$ cat config.mk
export PLATFORM = asap7
export DESIGN_NAME = arb_request_client_flat
export DESIGN_NICKNAME = d
export VERILOG_FILES = /design/src/rtl/arb_request_client_if.sv /design/src/rtl/arb_request_client.sv /design/src/flat_wrapper.sv
export SDC_FILE = /design/constraint.sdc
export NUM_CORES = 1
export LEC_CHECK = 0
export ABC_CLOCK_PERIOD_IN_PS = 320
export BUFFER_PORTS_ARGS = -buffer_cell BUFx2_ASAP7_75t_R
export CORE_MARGIN = 1
export CORE_UTILIZATION = 50
export CORNER = BC
export CTS_CLUSTER_SIZE = 12
export DETAILED_ROUTE_END_ITERATION = 7
export PLACE_DENSITY_LB_ADDON = 0.05
export SETUP_SLACK_MARGIN = 40.0
export SKIP_CTS_REPAIR_TIMING = 1
export SYNTH_ARGS = -nofsm -noshare
export SYNTH_HDL_FRONTEND = slang
export SYNTH_SLANG_ARGS = --single-unit
$ cat constraint.sdc
# times in ps, capacitances in fF
create_clock -name clk -period 320 [get_ports clk]
set_input_delay 64 -clock clk [delete_from_list [all_inputs] [get_ports clk]]
set_output_delay 64 -clock clk [all_outputs]
set_load 0.5 [all_outputs]
$ cat src/rtl/arb_request_client_if.sv
`default_nettype none
// +--------------------------------------------------------------------------+
// | arb_request_client_if : upstream, arbiter and downstream handshakes       |
// | Revision: 1.0                                                             |
// +--------------------------------------------------------------------------+
interface arb_request_client_if #(
  parameter int WIDTH = 64,
  parameter int DEPTH = 8
);
  localparam int CW = $clog2(DEPTH) + 1;

  logic             in_valid;
  logic             in_ready;
  logic [WIDTH-1:0] in_data;
  logic             in_tail;
  logic             req;
  logic             gnt;
  logic             out_valid;
  logic             out_ready;
  logic [WIDTH-1:0] out_data;
  logic             rel;
  logic [CW-1:0]    count;
  logic             err_gnt;

  modport slave (
    input  in_valid, in_data, in_tail, gnt, out_ready,
    output in_ready, req, out_valid, out_data, rel, count, err_gnt
  );

  modport master (
    output in_valid, in_data, in_tail, gnt, out_ready,
    input  in_ready, req, out_valid, out_data, rel, count, err_gnt
  );
endinterface
`default_nettype wire

$ cat src/rtl/arb_request_client.sv
`default_nettype none
// +--------------------------------------------------------------------------+
// | arb_request_client : per-port FIFO + locked request to round-robin arb   |
// | Revision: 1.0                                                             |
// +--------------------------------------------------------------------------+
module arb_request_client #(
  parameter int WIDTH = 64,
  parameter int DEPTH = 8
) (
  input  wire logic             clk,
  input  wire logic             rst_n,
  arb_request_client_if.slave   bus
);
  localparam int AW = $clog2(DEPTH);
  localparam int CW = AW + 1;

  typedef enum logic [1:0] {
    ST_IDLE = 2'd0,
    ST_REQ  = 2'd1,
    ST_LOCK = 2'd2
  } state_t;

  state_t         r_state;
  logic           r_req;
  logic           r_err;
  logic [AW-1:0]  r_wr_ptr;
  logic [AW-1:0]  r_rd_ptr;
  logic [CW-1:0]  r_count;
  logic [WIDTH:0] r_mem [DEPTH];

  logic           w_full;
  logic           w_nonempty;
  logic           w_push;
  logic           w_fire;
  logic [WIDTH:0] w_head;
  logic           w_head_tail;
  logic [CW-1:0]  w_count_nxt;

  assign w_full      = (r_count == CW'(DEPTH));
  assign w_nonempty  = (r_count != '0);
  assign w_push      = bus.in_valid & ~w_full;
  assign w_fire      = r_req & bus.gnt & bus.out_ready & w_nonempty;
  assign w_head      = r_mem[r_rd_ptr];
  assign w_head_tail = w_head[WIDTH];
  assign w_count_nxt = r_count + CW'(w_push) - CW'(w_fire);

  assign bus.in_ready  = ~w_full;
  assign bus.req       = r_req;
  assign bus.out_valid = r_req & bus.gnt & w_nonempty;
  assign bus.out_data  = w_head[WIDTH-1:0];
  assign bus.rel       = w_fire & w_head_tail;
  assign bus.count     = r_count;
  assign bus.err_gnt   = r_err;

  // Storage carries no reset; pointers and count define what is live.
  always_ff @(posedge clk) begin
    if (w_push) begin
      r_mem[r_wr_ptr] <= {bus.in_tail, bus.in_data};
    end
  end

  always_ff @(posedge clk or negedge rst_n) begin
    if (!rst_n) begin
      r_state  <= ST_IDLE;
      r_req    <= 1'b0;
      r_err    <= 1'b0;
      r_wr_ptr <= '0;
      r_rd_ptr <= '0;
      r_count  <= '0;
    end else begin
      r_count <= w_count_nxt;
      if (w_push) r_wr_ptr <= r_wr_ptr + AW'(1);
      if (w_fire) r_rd_ptr <= r_rd_ptr + AW'(1);
      if (bus.gnt & ~r_req) r_err <= 1'b1;

      case (r_state)
        ST_IDLE: begin
          // Look at the post-edge occupancy so a fresh flit requests in the cycle it appears.
          if (w_count_nxt != '0) begin
            r_state <= ST_REQ;
            r_req   <= 1'b1;
          end
        end
        ST_REQ: begin
          if (w_fire) begin
            if (!w_head_tail) begin
              r_state <= ST_LOCK;
            end else if (r_count == CW'(1)) begin
              r_state <= ST_IDLE;
              r_req   <= 1'b0;
            end
          end
        end
        ST_LOCK: begin
          if (w_fire && w_head_tail) begin
            if (r_count > CW'(1)) begin
              r_state <= ST_REQ;
            end else begin
              r_state <= ST_IDLE;
              r_req   <= 1'b0;
            end
          end
        end
        default: begin
          r_state <= ST_IDLE;
          r_req   <= 1'b0;
        end
      endcase
    end
  end
endmodule
`default_nettype wire

$ cat src/flat_wrapper.sv
// flat-port wrapper written by rule: the top's interface ports become plain ports
module arb_request_client_flat 
#(
  parameter int WIDTH = 64,
  parameter int DEPTH = 8
)
  (clk, rst_n, bus_in_valid, bus_in_data, bus_in_tail, bus_gnt, bus_out_ready, bus_in_ready, bus_req, bus_out_valid, bus_out_data, bus_rel, bus_count, bus_err_gnt);
  arb_request_client_if #(.WIDTH(WIDTH), .DEPTH(DEPTH)) bus_i ();
  input  wire logic clk;
  input  wire logic rst_n;
  input wire logic [$bits(bus_i.in_valid)-1:0] bus_in_valid;
  input wire logic [$bits(bus_i.in_data)-1:0] bus_in_data;
  input wire logic [$bits(bus_i.in_tail)-1:0] bus_in_tail;
  input wire logic [$bits(bus_i.gnt)-1:0] bus_gnt;
  input wire logic [$bits(bus_i.out_ready)-1:0] bus_out_ready;
  output wire logic [$bits(bus_i.in_ready)-1:0] bus_in_ready;
  output wire logic [$bits(bus_i.req)-1:0] bus_req;
  output wire logic [$bits(bus_i.out_valid)-1:0] bus_out_valid;
  output wire logic [$bits(bus_i.out_data)-1:0] bus_out_data;
  output wire logic [$bits(bus_i.rel)-1:0] bus_rel;
  output wire logic [$bits(bus_i.count)-1:0] bus_count;
  output wire logic [$bits(bus_i.err_gnt)-1:0] bus_err_gnt;
  assign bus_i.in_valid = bus_in_valid;
  assign bus_i.in_data = bus_in_data;
  assign bus_i.in_tail = bus_in_tail;
  assign bus_i.gnt = bus_gnt;
  assign bus_i.out_ready = bus_out_ready;
  assign bus_in_ready = bus_i.in_ready;
  assign bus_req = bus_i.req;
  assign bus_out_valid = bus_i.out_valid;
  assign bus_out_data = bus_i.out_data;
  assign bus_rel = bus_i.rel;
  assign bus_count = bus_i.count;
  assign bus_err_gnt = bus_i.err_gnt;
  arb_request_client #(.WIDTH(WIDTH), .DEPTH(DEPTH)) u_core (.clk(clk), .rst_n(rst_n), .bus(bus_i));
endmodule
==> run metrics, run 1 <==
status=complete, but fails checks; violated checks=setup timing; # port buffers=142; max frequency=around 2600 MHz; top_reg_cell synth=DFFHQNx1; core area=between 700 and 800 µm²; Antenna Diode Count=0; Yosys top cell area share=a little over two fifths; CTS tree=built; Max Cap Viol=0; initial DRC count=around 420; Yosys cell types=37; fin. max-slew vios=0; Register Area=about 160 µm²; Multi-input gate area=171.5 µm²; DRC violations left=0; drt total wl=7.510 mm; die area=a little over 800 µm²; row cnt=98; WL M2=between 3 and 4 mm; Post-DP HPWL=roughly 4.4 mm; global-route wire length before repair=between 10 and 15 mm; Seq/Total Area, Yosys=44.27%; H-tree depth=2; P_leak=between 200 and 250 nW; final core occ=between 50 and 60%; PnR worst setup slack=-59.39 ps; Setup WS pre-CTS=around 14 ps; Synth Cell Area=between 300 and 400 µm²; Avg Inst Size Synth=approximately 0.13 µm²; Post-Place Cells=roughly 3100; drt first pass iters=4; CTS Buffer Depth=3; RSZ-0062 raised after global routing=yes; DIE WIDTH=28.63 µm; cells after synthesis=between 2000 and 3000; largest net degree at the start of global routing=70; via count=23610; nets=between 2000 and 3000; top-count cell post-synth=AO21x1; Layout area overhead=10.17%; CP required=between 200 and 300 ps; WL M3=about 3.5 mm; Initial Util=between 50% and 60%; count of final setup violators=65; Synth Register Bits=roughly 530; Final Cycle Share=118.6%; final hold violation count=0; GRT Residual Overflow=0; largest area contributor in the netlist=DFFHQNx1; R2R cell count=10; WS Path Type=reg -> out; worst skew pair latency=75 ps; CTS root buf=BUFx8; Total GRT Usage=around 10%; R2R setup slack=37 ps; Max FO, Critical Path=59; Sink Count=approximately 530; Top-Level Pins=143; YS warnings=1; Via density=roughly 7.5; ANT nets after route=0; Tmin final=379.4 ps; vias in the first global route=between 20000 and 25000; DR WL M4=517 µm; Worst-Margin Slew=roughly 130 ps; top cells by count, synth=AO21x1 (584), DFFHQNx1 (520), NOR2x1 (520); post-synthesis async set-or-reset flop share=under 10%; Worst IR Drop VDD=approximately 12000 µV; Worst Clk Skew=approximately 8 ps; share of cells above drive strength 1=about a quarter; Final GP Congestion=0.5436; TritonCTS buffer count=50; PwrDens=roughly 41000 nW/µm²; Clock transition at path regs=approximately 11 ps; CP arrival=approximately 320 ps; Die Y=between 20 and 30 µm; Crit. End Element=output port; startpoint types=register; slew margin rel.=58.93%; worst hold path class=in -> async; wire length per cell=between 2 and 2.5 µm; fin cells=roughly 3100; Fillers=~3700; top cells by area, synth=DFFHQNx1 (43%), AO21x1 (14%), NOR2x1 (13%), OA211x2 (6.6%), NAND2x1 (4.9%)
area by class of cell:
cell class / count / area share (%)
Multi-Input combinational cell: 1822 / 43.90
Timing Repair Buffer: 258 / 7.327
Sequential cell: 534 / 40.18
Inverter: 214 / 2.441
Clock inverter: 2 / 0.06345
Tie cell: 14 / 0.1568
Clock buffer: 56 / 4.095
Tap cell: 246 / 1.836
kinds of logic (layout without fill, tap and decap cells):
logic type	count (synthesis)	count (layout)	synth area share (%)
AND/OR/NAND/NOR	885	885	22.02
buffers and inverters	430	530	7.661
XOR/XNOR	7	7	0.3208
other	1	14	0.01234
AO/OA/AOI/OAI	929	929	25.66
adder cells (fa/ha/maj)	1	1	0.05757
flip-flops	534	534	44.27
final timing paths:
path                                                start                        endpoint
setup reg to reg            u_core.bus.count[0]$_DFF_PN0_   u_core.r_state[0]$_DFFE_PN0P_
min in group clk                          bus_in_data[63]   u_core.r_mem[6][63]$_DFFE_PP_
hold / removal                                      rst_n  u_core.bus.err_gnt$_DFFE_PN0P_
hold reg to reg              u_core.r_mem[0][6]$_DFFE_PP_    u_core.r_mem[0][6]$_DFFE_PP_
max in group asynchronous                           rst_n  u_core.r_rd_ptr[2]$_DFFE_PN0P_
setup / recovery           u_core.r_rd_ptr[1]$_DFFE_PN0P_                bus_out_data[34]
power by group:
| part | leakage (nW) | internal [mW] | switching [mW] |
|---|---|---|---|
| Clock | 16.2 | 1.41 | 0.973 |
| Combinational | 142 | 4.37 | 3.32 |
| Sequential | 82.1 | 4.99 | 1.04 |
| Total | 240 | 10.8 | 5.33 |
metal layers:
layer	up-vias	GRT usage [%]	share of wire, %
M1	9375	-	-
M6	0	0	0
M3	1014	20.40	47
M5	0	2.327	3.1
M2	13040	25.93	43
M7	-	0	0
M4	189	2.044	6.9
cell usage in the layout (no fill, tap or decap), drive strengths merged, types with 64 or more instances in the layout:
cell type  count
AO21         586
NOR2         522
DFFHQN       520
BUF          314
INV          216
OA211        200
NAND2        200
OR3           73
OA21          69
OAI21         65
OR2           64
flip-flops by register name, summed over array words and instances, names as in the netlist:
register and cells:
u_core.bus.count 4, u_core.bus.err_gnt 1, u_core.bus.req 1, u_core.r_mem 520, u_core.r_rd_ptr 3, u_core.r_state 2
u_core.r_wr_ptr 3
metrics by stage:
stage	hold slack (ps)	total power, mW	area [µm²]	TNS [ps]
after CTS	-9.651	15.70	382.1	-1937
after detailed placement	45.94	13.32	365.8	0
after global routing	1.053	16.65	390.6	-2114
after floorplan	44.88	12.22	355.2	0
final	6.722	16.10	390.6	-1696
after global placement	45.98	13.27	365.8	0
worst max-delay path, stage by stage, from the launching register on:
cell,delay (ps)
DFFASRHQNx1,50
BUFx6f,24
BUFx12f,19
OA211x2,57
OR3x1,21
OA21x2,14
BUFx3,13
(Power assumes the default switching activity.)
==> run 2: changes to the inputs <==
Settings changed: ABC_CLOCK_PERIOD_IN_PS 320 to 400, CORE_UTILIZATION 50 to 35.
Clock period 320 ps to 400 ps, I/O delays scaled along.
==> run metrics, run 2 (synthesized netlist as in run 1, its figures left out) <==
CTS root buf=BUFx8; CTS Buffer Depth=3; WS Path Type=reg -> out; worst hold path class=in -> async; die area=roughly 1100 µm²; WL M3=slightly above 4 mm; final hold violation count=0; largest net degree at the start of global routing=78; RSZ-0062 raised after global routing=yes; ANT nets after route=0; via count=24050; count of final setup violators=0; DIE WIDTH=~34 µm; DR WL M4=about 520 µm; PwrDens=roughly 33000 nW/µm²; Worst-Margin Slew=182.8 ps; row cnt=about 120; Crit. End Element=output port; Via density=7.512; Max Cap Viol=0; CP cell instances=INVx3 -> BUFx10 -> OR3x1 -> OA21x2 -> BUFx2; setup TNS=0 ps; DRC violations left=0; Largest register FFs=between 500 and 600; slew margin rel.=42.88%; most frequent cells in the layout=AO21x1 (584), NOR2x1 (520), DFFHQNx1 (520); max frequency=2680 MHz; global-route wire length before repair=12.15 mm; Post-DP HPWL=between 4 and 5 mm; share of cells above drive strength 1=24.44%; # port buffers=approximately 140; Worst Clk Skew=8.294 ps; critical path's slowest cell=DFFASRHQNx1; Worst IR Drop VDD=between 8000 and 9000 µV; P_leak=approximately 240 nW; Max FO, Critical Path=54; Final GP Congestion=0.5300; drt first pass iters=4; TritonCTS buffer count=50; Top-Level Pins=143; drt total wl=a little under 9 mm; Die Y=between 30 and 40 µm; startpoint types=register; final core occ=39.36%; vias in the first global route=around 21000; H-tree depth=2; GRT Residual Overflow=0; Final Cycle Share=between 90 and 100%; Most flops, register=u_core.r_mem; Overall Power=roughly 13 mW; Antenna Diode Count=0; Initial Util=between 30% and 40%; Layout area overhead=11.35%; Total GRT Usage=about 8.4%; worst skew pair latency=around 80 ps; Tmin final=~370 ps; most common cell after layout, fill and taps aside=AO21x1; Clock transition at path regs=between 10 and 15 ps; CTS tree=built; Fillers=approximately 4800; nets=2972; wire length per cell=between 2 and 3 µm; WL M2=4.067 mm; Critical Path Max Stage Delay=49 ps; fin. max-slew vios=0; Sink Count=534; status=completed; PnR worst setup slack=about 27 ps; Hold WS=3.921 ps; Setup WS pre-CTS=roughly 70 ps; CP arrival=between 200 and 300 ps; core area=~1000 µm²; initial DRC count=around 510; CP required=~320 ps
## run 2: cell count changes in the layout (fill, tap and decap cells not counted), moves of 5 or more
cell and delta:
BUFx12f +18, BUFx2 -6, BUFx24 -5, BUFx3 -9, BUFx4 +6, BUFx8 +5
## run 2: report_power, final
group	leakage, nW	internal, mW	switching (mW)
registers	82.1	3.99	0.850
clock network	16.3	1.14	0.807
logic	144	3.65	2.78
## run 2: final cells by class
type	count	area [µm²]	share of cell area, %
repair inverters	1	0.05832	0.01477
repair buffers	264	31.27	7.922
multi-input cells	1822	171.4	43.41
clock inverters	2	0.2479	0.06279
inverters	214	9.594	2.430
flip-flops and latches	534	156.9	39.75
tie cells	14	0.6124	0.1551
clock buffers	58	16.14	4.089
well taps	293	8.544	2.164
## run 2: through the flow
step                cell area (µm²)  cells
detailed placement            362.8   3072
CTS                           379.2   3132
floorplan                     355.1   2800
global route                  394.8   3202
finish                        394.8   3202
global placement              362.8   3072
## run 2: final timing paths
kind                                           startpoint                             end  slack (ps)  cells past startpoint
hold / removal                                      rst_n   u_core.r_state[1]$_DFFE_PN0P_           4                      1
max in group asynchronous                           rst_n  u_core.r_wr_ptr[2]$_DFFE_PN0P_         369                      1
min in group clk                                  bus_gnt  u_core.bus.err_gnt$_DFFE_PN0P_          21                      2
setup reg to reg            u_core.bus.count[1]$_DFF_PN0_      u_core.bus.req$_DFFE_PN0P_          86                     10
setup / recovery           u_core.r_rd_ptr[2]$_DFFE_PN0P_                bus_out_data[15]          27                      5
hold reg to reg             u_core.r_mem[0][22]$_DFFE_PP_   u_core.r_mem[0][22]$_DFFE_PP_          46                      2
## run 2: worst max-delay path: cells and delay by family, from the launching register on
kind                   cells  cell delay, ps
DFF                        1              49
buffers and inverters      3              47
and+or+nand+nor            1              46
AOI/OAI and AO/OA          1              15
## run 2: metal layers
metal  GRT usage (%)  part of all wire (%)  vias up
M1                 -                     -     9390
M2             20.91                    45    13570
M3             16.06                    46      921
M4             1.793                   5.8      169
M5             2.129                   2.9        2
M6                 0                     0        0
M7                 0                     0        -
==> run 3: changes to the inputs <==
Settings changed: CORE_UTILIZATION 35 to 45.
==> run metrics, run 3 (synthesized netlist as in run 1, its figures left out) <==
DR WL M4=between 500 and 600 µm; Worst Clk Skew=9.698 ps; Worst IR Drop VDD=between 8000 and 9000 µV; Critical Path Max Stage Delay=around 53 ps; PwrDens=around 33000 nW/µm²; largest net degree at the start of global routing=between 60 and 70; reg-to-reg endpoint=u_core.bus.req$_DFFE_PN0P_; combinational power share=47.9%; drt total wl=roughly 8.0 mm; final instance area=391.7 µm²; Via density=roughly 7.5; Worst-Margin Slew=roughly 120 ps; CP top delay family=compound AO/OA/AOI/OAI gates; WL M2=between 3 and 4 mm; Switching Share=33.25%; nets=approximately 3000; CTS root buf=BUFx8; Total GRT Usage=9.772%; Buffers & Inverters on Critical Path=3; slew margin rel.=60.96%; CP arrival=just under 300 ps; CTS tree=built; ANT nets after route=0; final core occ=50.26%; WS Path Type=reg -> out; vias in the first global route=~21000; Die Y=between 30 and 40 µm; CTS Buffer Depth=3; Internal Power=about 8.7 mW; initial DRC count=between 300 and 400; H-tree depth=2; Antenna Diode Count=0; DIE WIDTH=30.07 µm; Clock transition at path regs=11 ps; max frequency=roughly 2600 MHz; P_leak=240.1 nW; GRT Residual Overflow=0; global-route wire length before repair=11.33 mm; via count=23800; core area=779.4 µm²; RSZ-0062 raised after global routing=yes; WL M3=3.801 mm; fin. max-slew vios=0; startpoint types=register; register share of total power=about 37%; Sink Count=between 500 and 600; critical path's slowest cell=OA211x2; # port buffers=approximately 140; most frequent cells in the layout=AO21x1 (584), NOR2x1 (520), DFFHQNx1 (520); row cnt=103; R2R setup slack=roughly 90 ps; share of cells above drive strength 1=a little under a quarter; Tmin final=approximately 380 ps; launching point of the worst reg2reg path=u_core.bus.count[3]$_DFF_PN0_; DRC violations left=0; Most flops, register=u_core.r_mem; Final Cycle Share=94.42%; final hold violation count=0; CP required=320 ps; Clk pwr share=around 15%; worst skew pair latency=a little under 80 ps; Largest register FFs=520; count of final setup violators=0; placed cell areas=363.6 µm²; TritonCTS buffer count=50; Max FO, Critical Path=44; status=completed; Crit. End Element=output port; Top-Level Pins=~140; Final GP Congestion=0.5429; most common cell after layout, fill and taps aside=AO21x1; Layout area overhead=10.49%; Overall Power=13.02 mW; wire length per cell=2.536 µm; CP cell instances=BUFx6f -> BUFx4 -> OA211x2 -> OR3x1 -> OA21x2 -> BUFx2; Max Cap Viol=0; worst hold path class=in -> async; Initial Util=45.49%; die area=between 900 and 1000 µm²; R2R cell count=10; drt first pass iters=4; Post-DP HPWL=roughly 4.5 mm; Switching Power=around 4.3 mW
==> run 3: layout make-up <==
cell class / instances / area, µm²
fill: 3941 / 387.7
multi-input combinational: 1822 / 170.5
sequential: 534 / 156.9
timing repair buffer: 266 / 29.85
clock buffer: 57 / 16.56
inverter: 214 / 9.594
tap: 258 / 7.523
tie: 14 / 0.6124
clock inverter: 1 / 0.1021
==> run 3: power by group through the flow <==
stage	logic [mW]	clock network, mW	registers [mW]
floorplan	4.97	0	4.80
global placement	5.71	0	4.88
detailed placement	5.73	0	4.89
CTS	5.76	1.97	4.84
global route	6.53	2.04	4.89
finish	6.23	1.95	4.83
==> run 3: per-stage QoR <==
stage                     setup TNS, ps  std cells  hold slack [ps]  setup slack (ps)
final                                 0       3166            6.622             22.32
after global routing                  0       3166            1.897             12.27
after CTS                        -324.5       3109            1.779            -17.91
after detailed placement              0       3051            45.59             67.81
after global placement                0       3051            46.04             66.78
after floorplan                       0       2800            44.43             98.23
==> run 3: worst max-delay path by stage <==
| stage | from | to | slack [ps] | cells past startpoint |
|---|---|---|---|---|
| 2_1_floorplan | bus_out_ready | u_core.bus.req$_DFFE_PN0P_ | 98 | 10 |
| 3_3_place_gp | u_core.r_rd_ptr[1]$_DFFE_PN0P_ | bus_out_data[11] | 67 | 6 |
| 3_5_place_dp | u_core.r_rd_ptr[1]$_DFFE_PN0P_ | bus_out_data[11] | 68 | 6 |
| 4_1_cts | u_core.r_rd_ptr[1]$_DFFE_PN0P_ | bus_out_data[11] | -18 | 6 |
| 5_1_grt | u_core.r_rd_ptr[1]$_DFFE_PN0P_ | bus_out_data[40] | 12 | 9 |
| 6_report | u_core.r_rd_ptr[0]$_DFFE_PN0P_ | bus_out_data[63] | 22 | 6 |
==> run 3: worst register-to-register path: cells and delay by family, from the launching register on <==
kind / cells / stage delay [ps]
XOR/XNOR: 2 / 50
flip-flops: 1 / 64
adder cells (fa/ha/maj): 1 / 23
AO/OA/AOI/OAI: 4 / 79
AND/OR/NAND/NOR: 3 / 79
==> run 3: per-layer routing <==
metal,GRT usage (%),part of all wire (%),up-vias
M1,-,-,9391
M2,24.12,44,13270
M3,19.72,47,984
M4,1.973,6.5,153
M5,1.810,2.3,0
M6,0,0,0
M7,0,0,-
